This design was run with modified .lib files in place of the original ASAP7 PDK's. Gate delays, capacitances and power were changed (see the excerpt below), so these are not the results of the original ASAP7. The PDK's .lef, .gds and wire RC files are unchanged.

## src/rtl/uart_tx_frame_ctrl_if.sv

```systemverilog
`default_nettype none
// ============================================================================
//  Module      : uart_tx_frame_ctrl_if
//  Description : Handshake / status bundle between a word producer (master)
//                and the UART transmit frame sequencer (slave).
//                  tx_data  : word to send, sampled only on accept
//                  tx_valid : tx_data valid
//                  tx_ready : sequencer idle, can accept a word
//                  tx       : serial line, idle high
//                  tx_busy  : frame in progress
//                  tx_done  : one-cycle pulse after the final stop bit
//  Revision    : 1.0  initial release
// ============================================================================
interface uart_tx_frame_ctrl_if #(
    parameter int DATA_WIDTH = 8
);
    logic [DATA_WIDTH-1:0] tx_data;
    logic                  tx_valid;
    logic                  tx_ready;
    logic                  tx;
    logic                  tx_busy;
    logic                  tx_done;

    modport master (
        output tx_data,
        output tx_valid,
        input  tx_ready,
        input  tx,
        input  tx_busy,
        input  tx_done
    );

    modport slave (
        input  tx_data,
        input  tx_valid,
        output tx_ready,
        output tx,
        output tx_busy,
        output tx_done
    );
endinterface
`default_nettype wire

```

## src/rtl/uart_tx_frame_ctrl.sv

```systemverilog
`default_nettype none
// ============================================================================
//  Module      : uart_parity
//  Description : Combinational parity bit generator for one data word.
//                  i_data   : word to protect
//                  o_parity : "even" -> XOR of data, "odd" -> inverted XOR,
//                             "mark" -> 1, anything else -> 0
//  Revision    : 1.0  initial release
// ============================================================================
module uart_parity #(
    parameter int DATA_WIDTH  = 8,
    parameter     PARITY_TYPE = "none"
) (
    input  wire logic [DATA_WIDTH-1:0] i_data,
    output logic                       o_parity
);
    always_comb begin
        if (PARITY_TYPE == "even")
            o_parity = ^i_data;
        else if (PARITY_TYPE == "odd")
            o_parity = ~(^i_data);
        else if (PARITY_TYPE == "mark")
            o_parity = 1'b1;
        else
            o_parity = 1'b0;
    end
endmodule

// ============================================================================
//  Module      : uart_tx_frame_ctrl
//  Description : UART transmit frame sequencer. Accepts one word per
//                valid/ready handshake and shifts it out LSB first as
//                start, data, optional parity and stop bit(s).
//                  clk  : system clock, rising edge
//                  rst  : asynchronous active-high reset
//                  bus  : slave side of uart_tx_frame_ctrl_if
//                         (tx_data/tx_valid in; tx_ready/tx/tx_busy/tx_done out)
//  Revision    : 1.0  initial release
// ============================================================================
module uart_tx_frame_ctrl #(
    parameter int CLKS_PER_BIT = 868,
    parameter int DATA_WIDTH   = 8,
    parameter     PARITY_TYPE  = "none",
    parameter int STOP_BITS    = 1
) (
    input  wire logic             clk,
    input  wire logic             rst,
    uart_tx_frame_ctrl_if.slave   bus
);
    // ------------------------------------------------------------------
    // Constants
    // ------------------------------------------------------------------
    localparam int c_TMR_W = (CLKS_PER_BIT > 2) ? $clog2(CLKS_PER_BIT) : 1;
    // The bit index serves both the data bits and the stop-bit count.
    localparam int c_IDX_W = (DATA_WIDTH > 2) ? $clog2(DATA_WIDTH) : 1;

    localparam logic [c_TMR_W-1:0] c_TMR_LAST  = c_TMR_W'(CLKS_PER_BIT - 1);
    localparam logic [c_IDX_W-1:0] c_DATA_LAST = c_IDX_W'(DATA_WIDTH - 1);
    localparam logic [c_IDX_W-1:0] c_STOP_LAST = c_IDX_W'(STOP_BITS - 1);

    // Unrecognised parity strings fall back to no parity slot at all.
    localparam bit c_PAR_EN = (PARITY_TYPE == "even") || (PARITY_TYPE == "odd") ||
                              (PARITY_TYPE == "mark") || (PARITY_TYPE == "space");

    localparam logic [2:0] c_IDLE   = 3'd0;
    localparam logic [2:0] c_START  = 3'd1;
    localparam logic [2:0] c_DATA   = 3'd2;
    localparam logic [2:0] c_PARITY = 3'd3;
    localparam logic [2:0] c_STOP   = 3'd4;

    // ------------------------------------------------------------------
    // Signals
    // ------------------------------------------------------------------
    logic [2:0]            r_state;
    logic [2:0]            w_state_next;
    logic [c_TMR_W-1:0]    r_timer;
    logic [c_IDX_W-1:0]    r_idx;
    logic [c_IDX_W-1:0]    w_idx_next;
    logic [DATA_WIDTH-1:0] r_data;
    logic                  r_tx;
    logic                  r_done;
    logic                  w_tx_next;
    logic                  w_done_next;
    logic                  w_ready;
    logic                  w_accept;
    logic                  w_bit_end;
    logic                  w_parity;

    assign w_bit_end = (r_timer == c_TMR_LAST);
    assign w_accept  = bus.tx_valid && w_ready;

    // Parity always looks at the latched word, so tx_data may change freely
    // once a frame is in flight.
    uart_parity #(
        .DATA_WIDTH  (DATA_WIDTH),
        .PARITY_TYPE (PARITY_TYPE)
    ) u_parity (
        .i_data   (r_data),
        .o_parity (w_parity)
    );

    // ------------------------------------------------------------------
    // FSM: state register
    // ------------------------------------------------------------------
    always_ff @(posedge clk or posedge rst) begin
        if (rst)
            r_state <= c_IDLE;
        else
            r_state <= w_state_next;
    end

    // ------------------------------------------------------------------
    // FSM: next-state and next bit index
    // ------------------------------------------------------------------
    always_comb begin
        w_state_next = r_state;
        case (r_state)
            c_IDLE: begin
                if (bus.tx_valid)
                    w_state_next = c_START;
            end
            c_START: begin
                if (w_bit_end)
                    w_state_next = c_DATA;
            end
            c_DATA: begin
                if (w_bit_end && (r_idx == c_DATA_LAST))
                    w_state_next = c_PAR_EN ? c_PARITY : c_STOP;
            end
            c_PARITY: begin
                if (w_bit_end)
                    w_state_next = c_STOP;
            end
            c_STOP: begin
                if (w_bit_end && (r_idx == c_STOP_LAST))
                    w_state_next = c_IDLE;
            end
            default: w_state_next = c_IDLE;
        endcase

        // Index restarts on every state change and steps once per bit.
        w_idx_next = r_idx;
        if (w_state_next != r_state)
            w_idx_next = '0;
        else if (w_bit_end)
            w_idx_next = r_idx + c_IDX_W'(1);
    end

    // ------------------------------------------------------------------
    // FSM: outputs. The line value is computed for the upcoming state so
    // that the registered tx changes on the same edge as the state.
    // ------------------------------------------------------------------
    always_comb begin
        w_ready     = (r_state == c_IDLE);
        w_done_next = (r_state == c_STOP) && (w_state_next == c_IDLE);
        w_tx_next   = 1'b1;
        case (w_state_next)
            c_START:  w_tx_next = 1'b0;
            c_DATA:   w_tx_next = r_data[w_idx_next];
            c_PARITY: w_tx_next = w_parity;
            default:  w_tx_next = 1'b1;
        endcase
    end

    // ------------------------------------------------------------------
    // Datapath registers
    // ------------------------------------------------------------------
    always_ff @(posedge clk or posedge rst) begin
        if (rst) begin
            r_timer <= '0;
            r_idx   <= '0;
            r_data  <= '0;
            r_tx    <= 1'b1;
            r_done  <= 1'b0;
        end else begin
            if ((r_state == c_IDLE) || w_bit_end)
                r_timer <= '0;
            else
                r_timer <= r_timer + c_TMR_W'(1);
            r_idx  <= w_idx_next;
            r_tx   <= w_tx_next;
            r_done <= w_done_next;
            if (w_accept)
                r_data <= bus.tx_data;
        end
    end

    assign bus.tx_ready = w_ready;
    assign bus.tx_busy  = ~w_ready;
    assign bus.tx       = r_tx;
    assign bus.tx_done  = r_done;
endmodule
`default_nettype wire

```

## src/flat_wrapper.sv

```systemverilog
// flat-port wrapper written by rule: the top's interface ports become plain ports
module uart_tx_frame_ctrl_flat 
#(
    parameter int CLKS_PER_BIT = 868,
    parameter int DATA_WIDTH   = 8,
    parameter     PARITY_TYPE  = "    ",
    parameter int STOP_BITS    = 1
)
  (clk, rst, bus_tx_data, bus_tx_valid, bus_tx_ready, bus_tx, bus_tx_busy, bus_tx_done);
  uart_tx_frame_ctrl_if #(.DATA_WIDTH(DATA_WIDTH)) bus_i ();
  input  wire logic clk;
  input  wire logic rst;
  input wire logic [$bits(bus_i.tx_data)-1:0] bus_tx_data;
  input wire logic [$bits(bus_i.tx_valid)-1:0] bus_tx_valid;
  output wire logic [$bits(bus_i.tx_ready)-1:0] bus_tx_ready;
  output wire logic [$bits(bus_i.tx)-1:0] bus_tx;
  output wire logic [$bits(bus_i.tx_busy)-1:0] bus_tx_busy;
  output wire logic [$bits(bus_i.tx_done)-1:0] bus_tx_done;
  assign bus_i.tx_data = bus_tx_data;
  assign bus_i.tx_valid = bus_tx_valid;
  assign bus_tx_ready = bus_i.tx_ready;
  assign bus_tx = bus_i.tx;
  assign bus_tx_busy = bus_i.tx_busy;
  assign bus_tx_done = bus_i.tx_done;
  uart_tx_frame_ctrl #(.CLKS_PER_BIT(CLKS_PER_BIT), .DATA_WIDTH(DATA_WIDTH), .PARITY_TYPE(PARITY_TYPE), .STOP_BITS(STOP_BITS)) u_core (.clk(clk), .rst(rst), .bus(bus_i));
endmodule
```

## config.mk

```make
export PLATFORM = asap7
export DESIGN_NAME = uart_tx_frame_ctrl_flat
export DESIGN_NICKNAME = d
export VERILOG_FILES = /design/src/rtl/uart_tx_frame_ctrl_if.sv /design/src/rtl/uart_tx_frame_ctrl.sv /design/src/flat_wrapper.sv
export SDC_FILE = /design/constraint.sdc
export NUM_CORES = 1
export LEC_CHECK = 0
export ABC_CLOCK_PERIOD_IN_PS = 550
export BUFFER_PORTS_ARGS = -buffer_cell BUFx3_ASAP7_75t_R
export CORE_MARGIN = 1
export CORE_UTILIZATION = 30
export CORNER = WC
export DETAILED_ROUTE_END_ITERATION = 7
export MAX_ROUTING_LAYER = M5
export PLACE_DENSITY = 0.48
export SETUP_SLACK_MARGIN = 40.0
export SLEW_MARGIN = 5
export SYNTH_ARGS = -nofsm -noshare
export SYNTH_HDL_FRONTEND = slang
export SYNTH_SLANG_ARGS = --single-unit
export TNS_END_PERCENT = 30
export WC_NLDM_LIB_FILES = /design/modified/asap7sc7p5t_AO_RVT_SS_nldm_211120.lib /design/modified/asap7sc7p5t_INVBUF_RVT_SS_nldm_220122.lib /design/modified/asap7sc7p5t_OA_RVT_SS_nldm_211120.lib /design/modified/asap7sc7p5t_SIMPLE_RVT_SS_nldm_211120.lib /design/modified/asap7sc7p5t_SEQ_RVT_SS_nldm_220123.lib
```

## constraint.sdc

```tcl
# times in ps, capacitances in fF
create_clock -name clk -period 550 [get_ports clk]
set_input_delay 55 -clock clk [delete_from_list [all_inputs] [get_ports clk]]
set_output_delay 55 -clock clk [all_outputs]
set_load 2 [all_outputs]
```

## asap7_excerpts/config.mk

```make
# Excerpt of asap7/config.mk
# The design's config.mk overrides what is set with ?=.
export DONT_USE_CELLS          = *x1p*_ASAP7* *xp*_ASAP7*
export DONT_USE_CELLS          += SDF* ICG*
export MIN_ROUTING_LAYER       ?= M2
export MIN_CLK_ROUTING_LAYER   ?= M4
export MAX_ROUTING_LAYER       ?= M7
```

## asap7_excerpts/tech.lef

```lef
# Excerpt of asap7/lef/asap7_tech_1x_201209.lef
LAYER M2
  TYPE ROUTING ;
  DIRECTION HORIZONTAL ;
  WIDTH 0.018 ;
  PITCH 0.045 0.036 ;
END M2
LAYER M3
  TYPE ROUTING ;
  DIRECTION VERTICAL ;
  PITCH 0.036 ;
  WIDTH 0.018 ;
END M3
LAYER M4
  TYPE ROUTING ;
  DIRECTION HORIZONTAL ;
  PITCH 0.048 ;
  WIDTH 0.024 ;
END M4
LAYER M5
  TYPE ROUTING ;
  DIRECTION VERTICAL ;
  PITCH 0.048 ;
  WIDTH 0.024 ;
END M5
LAYER M6
  TYPE ROUTING ;
  DIRECTION HORIZONTAL ;
  PITCH 0.064 ;
  WIDTH 0.032 ;
END M6
LAYER M7
  TYPE ROUTING ;
  DIRECTION VERTICAL ;
  PITCH 0.064 ;
  WIDTH 0.032 ;
  TYPE ROUTING ;
  DIRECTION VERTICAL ;
END M7
# Excerpt of asap7/lef/asap7sc7p5t_28_R_1x_220121a.lef
SITE asap7sc7p5t
  CLASS CORE ;
  SIZE 0.054 BY 0.270 ;
END asap7sc7p5t
```

## asap7_excerpts/setRC.tcl

```tcl
# Excerpt of asap7/setRC.tcl
# Resistance in kohm and capacitance in fF, per um of wire. Final timing uses extracted values instead.
set_layer_rc -layer M2 -resistance 4.62311E-02 -capacitance 1.84542E-01
set_layer_rc -layer M3 -resistance 3.63251E-02 -capacitance 1.53955E-01
set_layer_rc -layer M4 -resistance 2.03083E-02 -capacitance 1.89434E-01
set_layer_rc -layer M5 -resistance 1.93005E-02 -capacitance 1.71593E-01
set_layer_rc -layer M6 -resistance 1.18619E-02 -capacitance 1.76146E-01
set_layer_rc -layer M7 -resistance 1.25311E-02 -capacitance 1.47030E-01
set_wire_rc -signal -resistance 3.23151E-02 -capacitance 1.73323E-01
set_wire_rc -clock -resistance 5.13971E-02 -capacitance 1.44549E-01
```

## asap7_excerpts/modified/cells.lib

```liberty
/* Modified .lib (not the original ASAP7 values) */
/* An excerpt, not the whole library; the values are the modified ones that the flow read. It holds,
   for a selection of cell families, the type with the most total area after synthesis of run 1.
   Some cells of the worst setup path after synthesis of run 1 are included. Some of that path's
   arcs have their delay table, with only the index points near the path's slews and loads. Of an
   arc's conditions, only those that set its delay on the path are kept. Further tables are
   examples, with their first few index points only. Units and nominal conditions, the same in each
   file, are given once. Everything else is left out. */
/* /design/modified/asap7sc7p5t_AO_RVT_SS_nldm_211120.lib (modified) */
library (asap7sc7p5t_AO_RVT_SS_nldm_211120) {
  delay_model : table_lookup;
  capacitive_load_unit (1,ff);
  leakage_power_unit : "1pW";
  time_unit : "1ps";
  voltage_unit : "1V";
  nom_voltage : 0.63;
  lu_table_template (delay_template_7x7_x1) {
    variable_1 : input_net_transition;
    variable_2 : total_output_net_capacitance;
  }
  cell (AO211x2_ASAP7_75t_R) {
    area : 0.23328;
    pin (Y) {
      direction : output;
      function : "(A1 * A2) + (B) + (C)";
      max_capacitance : 92.16;
      timing () {
        related_pin : "C";
        timing_sense : positive_unate;
        timing_type : combinational;
        when : "(A1 * !A2 * !B)";
        cell_fall (delay_template_7x7_x1) {
          index_1 ("10, 20, 40");
          index_2 ("1.44, 2.88");
          values ( \
            "37.15, 42.6555", \
            "39.7273, 45.2421", \
            "45.4226, 50.8939" \
          );
        }
      }
    }
    pin (A1) {
      direction : input;
      capacitance : 0.885721;
    }
    pin (A2) {
      direction : input;
      capacitance : 0.833677;
    }
    pin (B) {
      direction : input;
      capacitance : 0.806402;
    }
    pin (C) {
      direction : input;
      capacitance : 0.848115;
    }
  }
  cell (AO31x2_ASAP7_75t_R) {
    area : 0.23328;
    leakage_power () {
      value : 1137.96;
    }
    pin (Y) {
      direction : output;
      function : "(A1 * A2 * A3) + (B)";
      max_capacitance : 92.16;
    }
    pin (A1) {
      direction : input;
      capacitance : 1.07609;
    }
    pin (A2) {
      direction : input;
      capacitance : 0.999822;
    }
    pin (A3) {
      direction : input;
      capacitance : 0.990026;
    }
    pin (B) {
      direction : input;
      capacitance : 0.902181;
    }
  }
}
/* /design/modified/asap7sc7p5t_INVBUF_RVT_SS_nldm_220122.lib (modified) */
library (asap7sc7p5t_INVBUF_RVT_SS_nldm_211120) {
  lu_table_template (delay_template_7x7_x1) {
    variable_1 : input_net_transition;
    variable_2 : total_output_net_capacitance;
  }
  cell (BUFx2_ASAP7_75t_R) {
    area : 0.0729;
    leakage_power () {
      value : 1338.99;
    }
    pin (Y) {
      direction : output;
      function : "A";
      max_capacitance : 92.16;
      timing () {
        related_pin : "A";
        timing_sense : positive_unate;
        timing_type : combinational;
        cell_rise (delay_template_7x7_x1) {
          index_1 ("5, 10");
          index_2 ("1.44, 2.88");
          values ( \
            "19.0375, 23.1697", \
            "20.5173, 24.668" \
          );
        }
      }
    }
    pin (A) {
      direction : input;
      capacitance : 0.622995;
    }
  }
  cell (INVx1_ASAP7_75t_R) {
    area : 0.04374;
    leakage_power () {
      value : 332.364;
    }
    pin (Y) {
      direction : output;
      function : "!A";
      max_capacitance : 46.08;
      timing () {
        related_pin : "A";
        timing_sense : negative_unate;
        timing_type : combinational;
        cell_rise (delay_template_7x7_x1) {
          index_1 ("5, 10, 20");
          index_2 ("0.72, 1.44, 2.88");
          values ( \
            "6.06098, 8.92021, 14.566", \
            "7.14036, 10.0193, 15.6716", \
            "9.2781, 12.2176, 17.8825" \
          );
        }
      }
    }
    pin (A) {
      direction : input;
      capacitance : 0.711882;
    }
  }
}
/* /design/modified/asap7sc7p5t_OA_RVT_SS_nldm_211120.lib (modified) */
library (asap7sc7p5t_OA_RVT_SS_nldm_211120) {
  lu_table_template (delay_template_7x7_x1) {
    variable_1 : input_net_transition;
    variable_2 : total_output_net_capacitance;
  }
  power_lut_template (power_template_7x7_x1) {
    variable_1 : input_transition_time;
    variable_2 : total_output_net_capacitance;
  }
  cell (OA211x2_ASAP7_75t_R) {
    area : 0.11664;
    pin (Y) {
      direction : output;
      function : "(A1 * B * C) + (A2 * B * C)";
      max_capacitance : 92.16;
      timing () {
        related_pin : "A2";
        timing_sense : positive_unate;
        timing_type : combinational;
        cell_fall (delay_template_7x7_x1) {
          index_1 ("10, 20");
          index_2 ("1.44, 2.88, 5.76");
          values ( \
            "28.0036, 31.4284, 36.846", \
            "29.3736, 32.7902, 38.2324" \
          );
        }
      }
    }
    pin (A1) {
      direction : input;
      capacitance : 0.520396;
    }
    pin (A2) {
      direction : input;
      capacitance : 0.553613;
    }
    pin (B) {
      direction : input;
      capacitance : 0.419683;
    }
    pin (C) {
      direction : input;
      capacitance : 0.431429;
    }
  }
  cell (OA21x2_ASAP7_75t_R) {
    area : 0.10206;
    leakage_power () {
      value : 973.315;
    }
    pin (Y) {
      direction : output;
      function : "(A1 * B) + (A2 * B)";
      max_capacitance : 92.16;
      internal_power () {
        related_pin : "B";
        when : "(!A1 * A2)";
        rise_power (power_template_7x7_x1) {
          index_1 ("5, 10");
          index_2 ("1.44, 2.88");
          values ( \
            "0.0991109, 0.103465", \
            "0.0977242, 0.101925" \
          );
        }
      }
    }
    pin (A1) {
      direction : input;
      capacitance : 0.589956;
    }
    pin (A2) {
      direction : input;
      capacitance : 0.624363;
    }
    pin (B) {
      direction : input;
      capacitance : 0.611349;
    }
  }
}
/* /design/modified/asap7sc7p5t_SIMPLE_RVT_SS_nldm_211120.lib (modified) */
library (asap7sc7p5t_SIMPLE_RVT_SS_nldm_211120) {
  lu_table_template (delay_template_7x7_x1) {
    variable_1 : input_net_transition;
    variable_2 : total_output_net_capacitance;
  }
  power_lut_template (power_template_7x7_x1) {
    variable_1 : input_transition_time;
    variable_2 : total_output_net_capacitance;
  }
  cell (AND3x1_ASAP7_75t_R) {
    area : 0.08748;
    leakage_power () {
      value : 964.992;
    }
    pin (Y) {
      direction : output;
      function : "(A * B * C)";
      max_capacitance : 46.08;
      timing () {
        related_pin : "A";
        timing_sense : positive_unate;
        timing_type : combinational;
        cell_rise (delay_template_7x7_x1) {
          index_1 ("5, 10");
          index_2 ("0.72, 1.44");
          values ( \
            "33.9811, 40.1628", \
            "35.2638, 41.4091" \
          );
        }
      }
    }
    pin (A) {
      direction : input;
      capacitance : 0.482828;
    }
    pin (B) {
      direction : input;
      capacitance : 0.449797;
    }
    pin (C) {
      direction : input;
      capacitance : 0.449102;
    }
  }
  cell (NAND2x1_ASAP7_75t_R) {
    area : 0.08748;
    leakage_power () {
      value : 581.343;
    }
    pin (Y) {
      direction : output;
      function : "(!A) + (!B)";
      max_capacitance : 46.08;
      timing () {
        related_pin : "A";
        timing_sense : negative_unate;
        timing_type : combinational;
        cell_rise (delay_template_7x7_x1) {
          index_1 ("5, 10, 20");
          index_2 ("0.72, 1.44");
          values ( \
            "12.3789, 16.3041", \
            "13.7386, 17.6975", \
            "16.6642, 20.5991" \
          );
        }
      }
      internal_power () {
        related_pin : "B";
        rise_power (power_template_7x7_x1) {
          index_1 ("5, 10, 20");
          index_2 ("0.72, 1.44");
          values ( \
            "0.199736, 0.205983", \
            "0.191533, 0.199355", \
            "0.185163, 0.189382" \
          );
        }
      }
    }
    pin (A) {
      direction : input;
      capacitance : 1.06363;
    }
    pin (B) {
      direction : input;
      capacitance : 1.06311;
    }
  }
  cell (NOR2x1_ASAP7_75t_R) {
    area : 0.08748;
    leakage_power () {
      value : 554.537;
    }
    pin (Y) {
      direction : output;
      function : "(!A * !B)";
      max_capacitance : 46.08;
      timing () {
        related_pin : "A";
        timing_sense : negative_unate;
        timing_type : combinational;
        cell_rise (delay_template_7x7_x1) {
          index_1 ("5, 10, 20");
          index_2 ("0.72, 1.44, 2.88");
          values ( \
            "11.5741, 15.4337, 23.0686", \
            "12.9287, 16.817, 24.4833", \
            "15.2738, 19.1911, 26.904" \
          );
        }
      }
    }
    pin (A) {
      direction : input;
      capacitance : 0.893195;
    }
    pin (B) {
      direction : input;
      capacitance : 0.907871;
    }
  }
  cell (OR2x2_ASAP7_75t_R) {
    area : 0.08748;
    pin (Y) {
      direction : output;
      function : "(A) + (B)";
      max_capacitance : 92.16;
      timing () {
        related_pin : "A";
        timing_sense : positive_unate;
        timing_type : combinational;
        cell_fall (delay_template_7x7_x1) {
          index_1 ("40, 80");
          index_2 ("1.44, 2.88");
          values ( \
            "43.3977, 48.4977", \
            "51.0619, 56.4415" \
          );
        }
      }
    }
    pin (A) {
      direction : input;
      capacitance : 0.55818;
    }
    pin (B) {
      direction : input;
      capacitance : 0.574449;
    }
  }
  cell (OR3x1_ASAP7_75t_R) {
    area : 0.08748;
    leakage_power () {
      value : 492.713;
    }
    pin (Y) {
      direction : output;
      function : "(A) + (B) + (C)";
      max_capacitance : 46.08;
      timing () {
        related_pin : "C";
        timing_sense : positive_unate;
        timing_type : combinational;
        cell_fall (delay_template_7x7_x1) {
          index_1 ("20, 40, 80");
          index_2 ("0.72, 1.44");
          values ( \
            "45.364, 50.7746", \
            "48.9623, 54.3664", \
            "54.7444, 60.3599" \
          );
        }
      }
    }
    pin (A) {
      direction : input;
      capacitance : 0.648031;
    }
    pin (B) {
      direction : input;
      capacitance : 0.602866;
    }
    pin (C) {
      direction : input;
      capacitance : 0.60348;
    }
  }
  cell (OR5x1_ASAP7_75t_R) {
    area : 0.11664;
    pin (Y) {
      direction : output;
      function : "(A) + (B) + (C) + (D) + (E)";
      max_capacitance : 46.08;
      timing () {
        related_pin : "E";
        timing_sense : positive_unate;
        timing_type : combinational;
        cell_fall (delay_template_7x7_x1) {
          index_1 ("5, 10, 20");
          index_2 ("1.44, 2.88");
          values ( \
            "76.1755, 87.1459", \
            "77.318, 88.293", \
            "79.1788, 90.1315" \
          );
        }
      }
    }
    pin (A) {
      direction : input;
      capacitance : 0.570008;
    }
    pin (B) {
      direction : input;
      capacitance : 0.512992;
    }
    pin (C) {
      direction : input;
      capacitance : 0.511169;
    }
    pin (D) {
      direction : input;
      capacitance : 0.512679;
    }
    pin (E) {
      direction : input;
      capacitance : 0.556571;
    }
  }
  cell (TIEHIx1_ASAP7_75t_R) {
    area : 0.04374;
    leakage_power () {
      value : 0.688397;
    }
    pin (H) {
      direction : output;
      function : "1";
    }
  }
  cell (XNOR2x1_ASAP7_75t_R) {
    area : 0.17496;
    pin (Y) {
      direction : output;
      function : "(A * B) + (!A * !B)";
      max_capacitance : 46.08;
      timing () {
        related_pin : "B";
        timing_sense : positive_unate;
        timing_type : combinational;
        when : "A";
        cell_fall (delay_template_7x7_x1) {
          index_1 ("10, 20, 40");
          index_2 ("2.88, 5.76, 11.52");
          values ( \
            "24.3042, 32.5704, 48.7587", \
            "26.6168, 34.8879, 51.082", \
            "30.8623, 39.1526, 55.3665" \
          );
        }
      }
    }
    pin (A) {
      direction : input;
      capacitance : 1.81103;
    }
    pin (B) {
      direction : input;
      capacitance : 1.8225;
    }
  }
  cell (XNOR2x2_ASAP7_75t_R) {
    area : 0.16038;
    leakage_power () {
      value : 1147.99;
    }
    pin (Y) {
      direction : output;
      function : "(A * B) + (!A * !B)";
      max_capacitance : 92.16;
    }
    pin (A) {
      direction : input;
      capacitance : 1.17285;
    }
    pin (B) {
      direction : input;
      capacitance : 1.11643;
    }
  }
}
/* /design/modified/asap7sc7p5t_SEQ_RVT_SS_nldm_220123.lib (modified) */
library (asap7sc7p5t_SEQ_RVT_SS_nldm_220123) {
  lu_table_template (delay_template_7x7) {
    variable_1 : input_net_transition;
    variable_2 : total_output_net_capacitance;
  }
  power_lut_template (passive_power_template_7x1) {
    variable_1 : input_transition_time;
  }
  cell (DFFASRHQNx1_ASAP7_75t_R) {
    area : 0.37908;
    leakage_power () {
      value : 3003.29;
    }
    pin (QN) {
      direction : output;
      function : "IQN";
      max_capacitance : 46.08;
      timing () {
        related_pin : "CLK";
        timing_sense : non_unate;
        timing_type : rising_edge;
        cell_fall (delay_template_7x7) {
          index_1 ("5, 10, 20");
          index_2 ("1.44, 2.88, 5.76");
          values ( \
            "60.9949, 70.6479, 84.6219", \
            "62.2551, 71.91, 85.8745", \
            "64.7562, 74.4144, 88.385" \
          );
        }
      }
    }
    pin (CLK) {
      direction : input;
      capacitance : 0.420963;
      internal_power () {
        when : "(!D * !RESETN * !SETN * !QN)";
        rise_power (passive_power_template_7x1) {
          index_1 ("5, 10");
          values ( \
            "0.2059, 0.204375" \
          );
        }
      }
    }
    pin (D) {
      direction : input;
      capacitance : 0.511977;
    }
    pin (RESETN) {
      direction : input;
      capacitance : 0.682904;
    }
    pin (SETN) {
      direction : input;
      capacitance : 0.995618;
    }
    ff (IQN,IQNN) {
      clear : "!SETN";
      clocked_on : "CLK";
      next_state : "!D";
      preset : "!RESETN";
    }
  }
}
```

# results with the modified .lib
=== The excerpt's cells in the synthesized netlist of run 1 ===
{| class="wikitable"
|+ Cells by type
! cell type !! number !! total area (µm²)
|-
| DFFASRHQNx1 || 26 || 9.856
|-
| NAND2x1 || 15 || 1.312
|-
| OA21x2 || 12 || 1.225
|-
| AND3x1 || 11 || 0.962
|-
| OR3x1 || 9 || 0.787
|-
| INVx1 || 16 || 0.700
|-
| OR2x2 || 7 || 0.612
|-
| NOR2x1 || 6 || 0.525
|-
| XNOR2x2 || 3 || 0.481
|-
| AO31x2 || 2 || 0.467
|-
| OA211x2 || 4 || 0.467
|-
| AO211x2 || 1 || 0.233
|-
| BUFx2 || 3 || 0.219
|-
| XNOR2x1 || 1 || 0.175
|-
| OR5x1 || 1 || 0.117
|-
| TIEHIx1 || 1 || 0.044
|-
| types not in the excerpt (14) || 25 || 2.858
|-
| all cells || 143 || 21.039
|}

=== Slew, load and delay along the worst setup path after synthesis of run 1 ===
No wires, ideal clock.

* Path type: flip-flop to flip-flop
* Launch clock arrival: 0.0 ps

{| class="wikitable"
|+ Arc by arc
! cell type !! pins !! transitions !! slew at the input (ps) !! load capacitance (fF) !! cell delay (ps) !! output arrival (ps)
|-
| DFFASRHQNx1 || CLK to QN || rise to fall || 0.0 || 3.66 || 73.2 || 73.2
|-
| OR2x2 || A to Y || fall to fall || 45.8 || 1.62 || 45.2 || 118.3
|-
| OR5x1 || E to Y || fall to fall || 18.6 || 1.83 || 81.9 || 200.2
|-
| OR4x1 || D to Y || fall to fall || 37.5 || 1.82 || 70.1 || 270.2
|-
| XNOR2x1 || B to Y || fall to fall || 33.3 || 3.06 || 29.9 || 300.2
|-
| OR3x1 || C to Y || fall to fall || 24.9 || 0.41 || 44.0 || 344.1
|-
| OA211x2 || B to Y || fall to fall || 15.6 || 0.55 || 29.3 || 373.4
|-
| OA211x2 || A2 to Y || fall to fall || 11.2 || 0.85 || 26.8 || 400.2
|-
| AO211x2 || C to Y || fall to fall || 12.0 || 0.51 || 34.1 || 434.3
|}

* Arrival: 434.3 ps
* Required time: 542.1 ps
* Slack: 107.8 ps

# results with the modified .lib
==> results of run 1 <==
cells in the mapped netlist (2+ instances only):
cell	instances	area, sq um
AND2x2	7	0.612
AND3x1	11	0.962
AND4x1	2	0.204
AO21x1	3	0.262
AO31x2	2	0.467
AOI211x1	2	0.350
BUFx2	3	0.219
BUFx3	2	0.175
DFFASRHQNx1	26	9.86
INVx1	16	0.700
NAND2x1	15	1.31
NOR2x1	6	0.525
OA211x2	4	0.467
OA21x2	12	1.22
OR2x2	7	0.612
OR3x1	9	0.787
XNOR2x2	3	0.481
worst register-to-register path, stage delays in order (launching register included):
cell         delay, ps
DFFASRHQNx1         87
OR2x2               48
OR5x1               85
OR3x1               52
AOI221x1            75
NAND2x1             21
OA211x2             33
AO21x1              35
AO211x2             38
layer usage:
layer / track usage / routed length [um] / vias to the layer above
M7: - / 0 / -
M6: - / 0 / 0
M5: 0.00658 / 5 / 0
M4: 0.0134 / 13 / 9
M3: 0.0808 / 165 / 30
M2: 0.0981 / 161 / 738
M1: - / - / 527
layout make-up:
cell class                      count  area (sq um)
Inverter                           16         0.700
Timing Repair Buffer               14          1.22
Fill cell                         333          42.4
Clock buffer                        3         0.219
Sequential cell                    26          9.86
Multi-Input combinational cell     95          10.0
Tie cell                           26          1.14
Tap cell                           60          1.75
worst paths after layout:
check	end
worst max-delay path	u_core.bus.tx
worst min-delay path	u_core.r_data[6]
worst max register to register	u_core.bus.tx
worst min register to register	u_core.r_data[0]
max in group asynchronous	u_core.bus.tx
min in group asynchronous	u_core.r_data[7]
sequential cells by signal, indices dropped and copies added, names as in the netlist:
name                cells
u_core.bus.tx           1
u_core.bus.tx_done      1
u_core.r_data           8
u_core.r_idx            3
u_core.r_state          3
u_core.r_timer         10
report_power, final:
part	switching, mW	internal [mW]
logic	0.0154	0.0165
registers	0.00952	0.0459
clock network	0.0123	0.00326
total	0.0372	0.0657
per-stage QoR:
stage                     instances  power (mW)  utilization  setup WS (ps)  hold slack [ps]
final                           240       0.103        0.370           78.9             11.0
after global routing            240       0.108        0.370           61.5             6.83
after CTS                       240       0.104        0.370           78.5             9.82
after detailed placement        237      0.0888        0.367           79.0             65.8
after global placement          237      0.0885        0.367           82.9             66.5
after floorplan                 168      0.0837            -            108             60.6
kinds of logic (layout without fill, tap and decap cells):
family | count (synthesis) | count (layout) | synth area share
simple gates | 61 | 61 | 0.263
xor+xnor | 5 | 5 | 0.0388
compound gates | 29 | 29 | 0.175
flops | 26 | 26 | 0.468
other cells | 1 | 26 | 0.00208
buf+inv | 21 | 33 | 0.0520
==> impl_metrics.json, run 1 <==
{
  "rsz0062_at_grt": "false",
  "drc": 0,
  "cts_setup_buffers": 0,
  "clk-insertion-delay-late_ps": 58,
  "synth_flop_cell": "DFFASRHQNx1",
  "finalHoldViolations": 0,
  "syn_inst": 143,
  "path_max_fanout": 7,
  "port_buffers": 14,
  "gp_routability_congestion": 0.562,
  "finalMaxSlewViolations": 0,
  "slowest_stage": "DFFASRHQNx1",
  "synth_seq_cells": 26,
  "layout.cells.most_common_list": "26 x DFFASRHQNx1, 26 x TIEHIx1, 16 x INVx1",
  "ctsResizeCount": 0,
  "dieArea_sq_um": 108,
  "root_buffer": "BUFx2",
  "finalNetCount": 193,
  "place_area_sq_um": 24.7,
  "status": "completed",
  "clock-sinks": 26,
  "yosysUniqueCellTypes": 30,
  "cts_tree": "built",
  "grt_usage": 0.0533,
  "avgViaCountPerCell": 5.43,
  "startpoint_type": "flop",
  "cts_hold_buf": 0,
  "grt_pass1_vias": 1274,
  "async_flop_share": 1.00,
  "final_layout_size_suffix_gt1_frac": 0.311,
  "num_io_pins": 15,
  "critPathTopFamily": "simple AND/OR/NAND/NOR gates",
  "hold_class": "in2reg",
  "grt_max_degree": 27,
  "numCtsBuffers": 3,
  "syn_avg_cell_area_sq_um": 0.147,
  "chipWidth_um": 10.4,
  "drtIter0Drc": 34,
  "crit_required_ps": 611,
  "start_util": 0.312,
  "cap_violations": 0,
  "hold_path_depth": 2,
  "path_clk_slew_ps": 51,
  "fin_crit_ps": 471,
  "ys_warn_count": 1,
  "avgRoutedWirePerCell_um": 1.44,
  "setup_viol": 0,
  "antenna_cells": 0,
  "design_area_sq_um": 24.9,
  "p_per_area_mw_per_mm2": 4130,
  "wirelength_um": 346,
  "areaGrowthSynthToFinish_pct": 18.5,
  "ant_nets": 0,
  "worstSetupStartpoint": "u_core.r_timer[0]",
  "arrival_ps": 532,
  "critPathKind": "reg2reg",
  "period_share": 0.857,
  "grt_pass1_wl_um": 590,
  "rows": 30,
  "dr.pass1.iters": 3,
  "worstMarginPinSlew_ps": 204,
  "r2r_slack_ps": 79,
  "cts_max_level": 1,
  "via_count": 1304,
  "r2r_cells": 8,
  "crit_cells": 8,
  "ys_seq_area_frac": 0.468,
  "core_area_sq_um": 67.4,
  "p_leak_nw": 131,
  "worstPathCellList": "OR2x2 > OR5x1 > OR3x1 > AOI221x1 > NAND2x1 > OA211x2 > AO21x1 > AO211x2",
  "synth_area_sq_um": 21.0,
  "grt.overflow.total": 0,
  "crit_buf_inv": 0,
  "fin_skew_ps": 6.90,
  "cts_buffer_depth": 2,
  "endpoint_kind": "flop",
  "dp_hpwl_um": 265,
  "crit_path_max_incr_delay_ps": 87,
  "irDropWorstVdd_uv": 670,
  "hold_start": "bus_tx_data[6]",
  "max_freq_ghz": 2.12,
  "fin_tns_setup_ps": 0,
  "die_h_um": 10.4,
  "relSlewSlack": 0.362,
  "reg2reg_from": "u_core.r_timer[0]"
}
(Power assumes the default switching activity.)
==> run 2, diff against run 1 <==
--- a/config.mk
+++ b/config.mk
@@ -5,6 +5,7 @@
 export SDC_FILE = /design/constraint.sdc
 export NUM_CORES = 1
 export LEC_CHECK = 0
+export ABC_AREA = 1
 export ABC_CLOCK_PERIOD_IN_PS = 550
 export BUFFER_PORTS_ARGS = -buffer_cell BUFx3_ASAP7_75t_R
 export CORE_MARGIN = 1
@@ -13,6 +14,7 @@
 export DETAILED_ROUTE_END_ITERATION = 7
 export MAX_ROUTING_LAYER = M5
 export PLACE_DENSITY = 0.48
+export RECOVER_POWER = 25
 export SETUP_SLACK_MARGIN = 40.0
 export SLEW_MARGIN = 5
 export SYNTH_ARGS = -nofsm -noshare
# results with the modified .lib
==> run 2 against run 1 <==
- synthesized cell count grew 15%
- core utilization grew 0.57 points
- global-route usage grew 0.12 points
- hold slack gained 7.7 ps
- die area grew 6.5%
- combinational power shrank 91%
- area after synthesis grew 8.0%
- critical endpoint unchanged
==> impl_metrics.json, run 2 <==
{
  "yosysUniqueCellTypes": 23,
  "pwr-share-seq": 0.549,
  "relSlewSlack": 0.569,
  "fin_total_pwr_uw": 53.1,
  "grt_pass1_vias": 1335,
  "critPathKind": "reg2reg",
  "start_util": 0.314,
  "p_leak_nw": 164,
  "multi_input_area_sq_um": 11.0,
  "ant_nets": 0,
  "p_sw_uw": 15.5,
  "p_int_uw": 37.5,
  "dieArea_sq_um": 115,
  "fill_cells": 375,
  "cap_violations": 0,
  "regMostFlops": "u_core.r_timer",
  "ys_warn_count": 1,
  "synthTopCellsByCount": "34 x INVx1, 26 x DFFASRHQNx1, 21 x OAI21x1",
  "hold_start": "bus_tx_data[6]",
  "areaGrowthSynthToFinish_pct": 19.6,
  "core_area_sq_um": 72.3,
  "pwr-share-comb": 0.056,
  "critPathTopFamily": "compound AO/OA/AOI/OAI gates",
  "num_io_pins": 15,
  "clk-insertion-delay-late_ps": 60,
  "irDropWorstVdd_uv": 826,
  "path_clk_slew_ps": 55,
  "finalMaxSlewViolations": 0,
  "cts_hold_buf": 0,
  "grt_pass1_wl_um": 606,
  "endpoint_kind": "flop",
  "status": "completed",
  "cts_tree": "built",
  "cts_setup_buffers": 0,
  "ctsResizeCount": 0,
  "port_buffers": 14,
  "setup_viol": 0,
  "crit_cells": 10,
  "grt_usage": 0.0544,
  "finalHoldViolations": 0,
  "layout.cells.most_common_list": "34 x INVx1, 26 x DFFASRHQNx1, 26 x TIEHIx1",
  "fin_tns_setup_ps": 0,
  "worstPathCellList": "NOR2x2 > NAND3x2 > OA31x2 > OAI21x1 > INVx1 > NAND2x1 > INVx1 > OAI21x1 > OAI21x1 > OAI21x1",
  "numCtsBuffers": 3,
  "fin_util": 0.376,
  "syn_inst": 165,
  "yosysTopAreaCell": "DFFASRHQNx1",
  "antenna_cells": 0,
  "path_common_cell": "OAI21x1",
  "synth_comb_area_leader": "simple AND/OR/NAND/NOR gates",
  "cts_max_level": 1,
  "crit_buf_inv": 2,
  "gp_routability_congestion": 0.546,
  "root_buffer": "BUFx2",
  "async_flop_share": 1.00,
  "fin_hold_ws_ps": 18.8,
  "startpoint_type": "flop",
  "synth_area_sq_um": 22.7,
  "drtIter0Drc": 33,
  "dr.pass1.iters": 3,
  "worstSetupStartpoint": "u_core.r_timer[5]",
  "synth-compound-area-share": 0.178,
  "finalNetCount": 219,
  "syn_avg_cell_area_sq_um": 0.138,
  "crit_path_max_incr_delay_ps": 92,
  "yosysMostFrequentCell": "INVx1",
  "avgRoutedWirePerCell_um": 1.30,
  "p_per_area_mw_per_mm2": 1950,
  "arrival_ps": 385,
  "swShare": 0.291,
  "max_freq_ghz": 2.89,
  "r2r_slack_ps": 204,
  "via_count": 1369,
  "fin_crit_ps": 346,
  "hold_class": "in2reg",
  "cts_buffer_depth": 2,
  "path_max_fanout": 10,
  "wirelength_um": 350,
  "die_h_um": 10.7,
  "synth_flop_cell": "DFFASRHQNx1",
  "avgViaCountPerCell": 5.09,
  "grt.overflow.total": 0,
  "final_common_cell": "INVx1",
  "synthTopCellsByArea": "DFFASRHQNx1 43%, OAI21x1 11%, INVx1 6.5%",
  "crit_required_ps": 590,
  "ys_seq_area_frac": 0.434,
  "reg2reg_from": "u_core.r_timer[5]",
  "chipWidth_um": 10.7,
  "period_share": 0.628,
  "rows": 31,
  "clock-sinks": 26,
  "yosys.area.top_type_share": 0.434,
  "grt_max_degree": 18,
  "hold_path_depth": 2,
  "worstReg2RegEnd": "u_core.bus.tx",
  "synthAdderAreaFrac": 0,
  "final_layout_size_suffix_gt1_frac": 0.184,
  "r2r_cells": 10,
  "drc": 0,
  "largest_reg_flops": 10,
  "top_regs": "u_core.r_timer: 10 flops, u_core.r_data: 8 flops",
  "holdPathEnd": "u_core.r_data[6]",
  "layout.area.seq_sq_um": 9.86,
  "dp_hpwl_um": 269,
  "worstMarginPinSlew_ps": 138,
  "rsz0062_at_grt": "false",
  "slowest_stage": "DFFASRHQNx1",
  "fin_skew_ps": 7.24,
  "pwr-share-clk": 0.395,
  "synth_simple_gate_area_frac": 0.284,
  "synth_seq_cells": 26,
  "synth_xor_area_frac": 0.0212
}
[run 2: how the worst max path moves through the flow]
stage | endpoint | slack [ps]
finish | u_core.bus.tx | 204
global route | u_core.bus.tx | 187
CTS | u_core.bus.tx | 202
detailed placement | u_core.bus.tx | 212
global placement | u_core.bus.tx | 211
floorplan | u_core.bus.tx | 234
[run 2: final cells by class]
| cell class | instances | area share |
|---|---|---|
| Clock buffer | 4 | 0.0156 |
| Sequential cell | 26 | 0.363 |
| Inverter | 36 | 0.0590 |
| Timing Repair Buffer | 16 | 0.0499 |
| Tap cell | 62 | 0.0665 |
| Multi-Input combinational cell | 99 | 0.405 |
| Tie cell | 26 | 0.0418 |
[run 2: through the flow]
stage,setup slack (ps),cells,instance area (sq um)
2_1_floorplan,234,190,23.8
3_3_place_gp,211,265,26.8
3_5_place_dp,212,265,26.8
4_1_cts,202,269,27.2
5_1_grt,187,269,27.2
6_report,204,269,27.2
[run 2: cells by family after synthesis]
kind of cell / count (synthesis)
compound gates: 36
other cells: 1
buf+inv: 39
flops: 26
xor+xnor: 3
simple gates: 60
[run 2: layer usage]
metal  vias up  wire length, um  GRT usage
M1         572                -          -
M3          29              163     0.0779
M4           7               19     0.0130
M6           0                0          -
M5           0                6     0.0124
M2         761              161      0.101
M7           -                0          -
[run 2: power by group through the flow]
| stage | registers [mW] | clock network [mW] | logic [mW] |
|---|---|---|---|
| final | 0.0291 | 0.0210 | 0.00297 |
| after global routing | 0.0291 | 0.0231 | 0.00324 |
| after CTS | 0.0291 | 0.0221 | 0.00302 |
| after detailed placement | 0.0301 | 0 | 0.00301 |
| after global placement | 0.0301 | 0 | 0.00300 |
| after floorplan | 0.0302 | 0 | 0.00169 |
==> run 3, diff against run 2 <==
--- a/config.mk
+++ b/config.mk
@@ -5,15 +5,15 @@
 export SDC_FILE = /design/constraint.sdc
 export NUM_CORES = 1
 export LEC_CHECK = 0
-export ABC_AREA = 1
-export ABC_CLOCK_PERIOD_IN_PS = 550
+export ABC_AREA = 0
+export ABC_CLOCK_PERIOD_IN_PS = 280
 export BUFFER_PORTS_ARGS = -buffer_cell BUFx3_ASAP7_75t_R
 export CORE_MARGIN = 1
 export CORE_UTILIZATION = 30
 export CORNER = WC
 export DETAILED_ROUTE_END_ITERATION = 7
 export MAX_ROUTING_LAYER = M5
-export PLACE_DENSITY = 0.48
+export PLACE_DENSITY = 0.5
 export RECOVER_POWER = 25
 export SETUP_SLACK_MARGIN = 40.0
 export SLEW_MARGIN = 5
==> constraint.sdc (replaced) <==
# times in ps, capacitances in fF
create_clock -name clk -period 280 [get_ports clk]
set_input_delay 28 -clock clk [delete_from_list [all_inputs] [get_ports clk]]
set_output_delay 28 -clock clk [all_outputs]
set_load 2 [all_outputs]
# results with the modified .lib
==> run 3 against run 2 <==
- the flow now finishes with violations (negative setup slack)
- setup slack worse by 350 ps
- clock skew is 0.83 ps lower
- sequential share of layout area fell by 3.3 points
- power grew to 4.5 times the previous value
- non-clock buffer count increased by 50
- flip-flop and latch count did not move
- largest power group unchanged
==> impl_metrics.json, run 3 (synthesis gave the netlist of run 1 again) <==
{
  "status": "finished with violations",
  "violations": "negative setup slack",
  "max_freq_ghz": 2.33,
  "grt_pass1_wl_um": 690,
  "cap_violations": 0,
  "die_h_um": 10.4,
  "critPathKind": "reg2reg",
  "dieArea_sq_um": 108,
  "final_common_cell": "BUFx2",
  "grt.overflow.total": 0,
  "cts_buffer_depth": 2,
  "arrival_ps": 486,
  "start_util": 0.312,
  "clock-sinks": 26,
  "gp_routability_congestion": 0.585,
  "grt_pass1_vias": 1533,
  "setup_ws_ps": -149,
  "path_max_fanout": 3,
  "hold_class": "in2async",
  "cts_max_level": 1,
  "setup_viol": 16,
  "path_clk_slew_ps": 54,
  "dr.pass1.iters": 2,
  "cts_tree": "built",
  "finalHoldViolations": 0,
  "p_per_area_mw_per_mm2": 7970,
  "top_regs": "u_core.r_timer: 10 flops, u_core.r_data: 8 flops",
  "worstMarginPinSlew_ps": 92.1,
  "layout.area.seq_sq_um": 9.86,
  "via_count": 1542,
  "dp_cells": 273,
  "fin_skew_ps": 6.41,
  "layout.cells.most_common_list": "44 x BUFx2, 26 x DFFASRHQNx1, 26 x TIEHIx1",
  "fin_crit_ps": 429,
  "largest_reg_flops": 10,
  "chipWidth_um": 10.4,
  "fin_cells": 293,
  "p_leak_nw": 205,
  "crit_required_ps": 337,
  "root_buffer": "BUFx2",
  "finalMaxSlewViolations": 0,
  "num_io_pins": 15,
  "rows": 30,
  "port_buffers": 14,
  "m4WireLength_um": 12,
  "final_layout_size_suffix_gt1_frac": 0.502,
  "wl_m2_um": 181,
  "place_ws_ps": -167,
  "avgViaCountPerCell": 5.26,
  "wirelength_um": 410,
  "period_share": 1.53,
  "irDropWorstVdd_uv": 1750,
  "avgRoutedWirePerCell_um": 1.40,
  "core_area_sq_um": 67.4,
  "relSlewSlack": 0.712,
  "areaGrowthSynthToFinish_pct": 42.1,
  "fin_total_pwr_uw": 238,
  "numCtsBuffers": 3,
  "drc": 0,
  "drtIter0Drc": 27,
  "endpoint_kind": "flop",
  "fin_tns_setup_ps": -1038,
  "rsz0062_at_grt": "true",
  "regMostFlops": "u_core.r_timer",
  "fill_cells": 346,
  "clk-insertion-delay-late_ps": 58,
  "m3RoutedLength_um": 205,
  "dp_hpwl_um": 325,
  "multi_input_area_sq_um": 10.7,
  "ant_nets": 0,
  "grt_max_degree": 18,
  "grt_usage": 0.0635,
  "startpoint_type": "flop",
  "antenna_cells": 0,
  "finalNetCount": 245
}
## run 3: timing repair
action                                  in CTS  in global routing
hold buffers                                 9                  0
pin swaps                                   16                 12
gates resized for setup                     21                  5
endpoints found under the hold margin       13                  0
cloned                                       0                  0
endpoints found under the setup margin      26                 26
setup buffers                                4                  3
## run 3: area by class of cell
cell class                      count  share of cell area
Sequential cell                    26               0.330
Tie cell                           26              0.0380
Timing Repair Buffer               66               0.183
Inverter                           16              0.0239
Multi-Input combinational cell     95               0.357
Tap cell                           60              0.0585
Clock buffer                        4              0.0102
## run 3: final timing paths
| path | start | endpoint | slack (ps) | cells after the start |
|---|---|---|---|---|
| hold reg to reg | u_core.r_data[0] | u_core.r_data[0] | 64 | 2 |
| hold / removal | rst | u_core.r_data[6] | 6 | 3 |
| setup reg to reg | u_core.r_timer[0] | u_core.bus.tx | -149 | 8 |
| min in group clk | bus_tx_data[7] | u_core.r_data[7] | 6 | 3 |
| setup / recovery | u_core.r_timer[0] | u_core.bus.tx | -149 | 8 |
| max in group asynchronous | rst | u_core.r_timer[9] | 174 | 4 |
## run 3: critical path, cell delays in order (launching register included)
cell and delay [ps]:
DFFASRHQNx1 76, OR2x2 44, OR5x1 77, OR4x1 66
XNOR2x1 31, OR3x1 43, OA211x2 30, OA211x2 27
AO211x2 34
## run 3: power breakdown
part	switching, mW	leakage (nW)	internal [mW]
sequential	0.0133	43.5	0.0900
combinational	0.0470	158	0.0529
clock	0.0256	3.01	0.00925
## run 3: stage by stage
stage	hold slack (ps)	instance area, sq um	util
finish	5.63	29.9	0.444
global route	1.79	29.9	0.444
CTS	0.663	29.5	0.438
detailed placement	51.3	27.4	0.407
global placement	51.2	27.4	0.407
floorplan	33.6	22.2	-
## run 3: routing by layer
metal | up-vias | GRT usage | part of all wire
M1 | 632 | - | -
M2 | 867 | 0.113 | 0.44
M3 | 33 | 0.0976 | 0.50
M4 | 10 | 0.00781 | 0.029
M5 | 0 | 0.0186 | 0.029
M6 | 0 | - | 0
M7 | - | - | 0
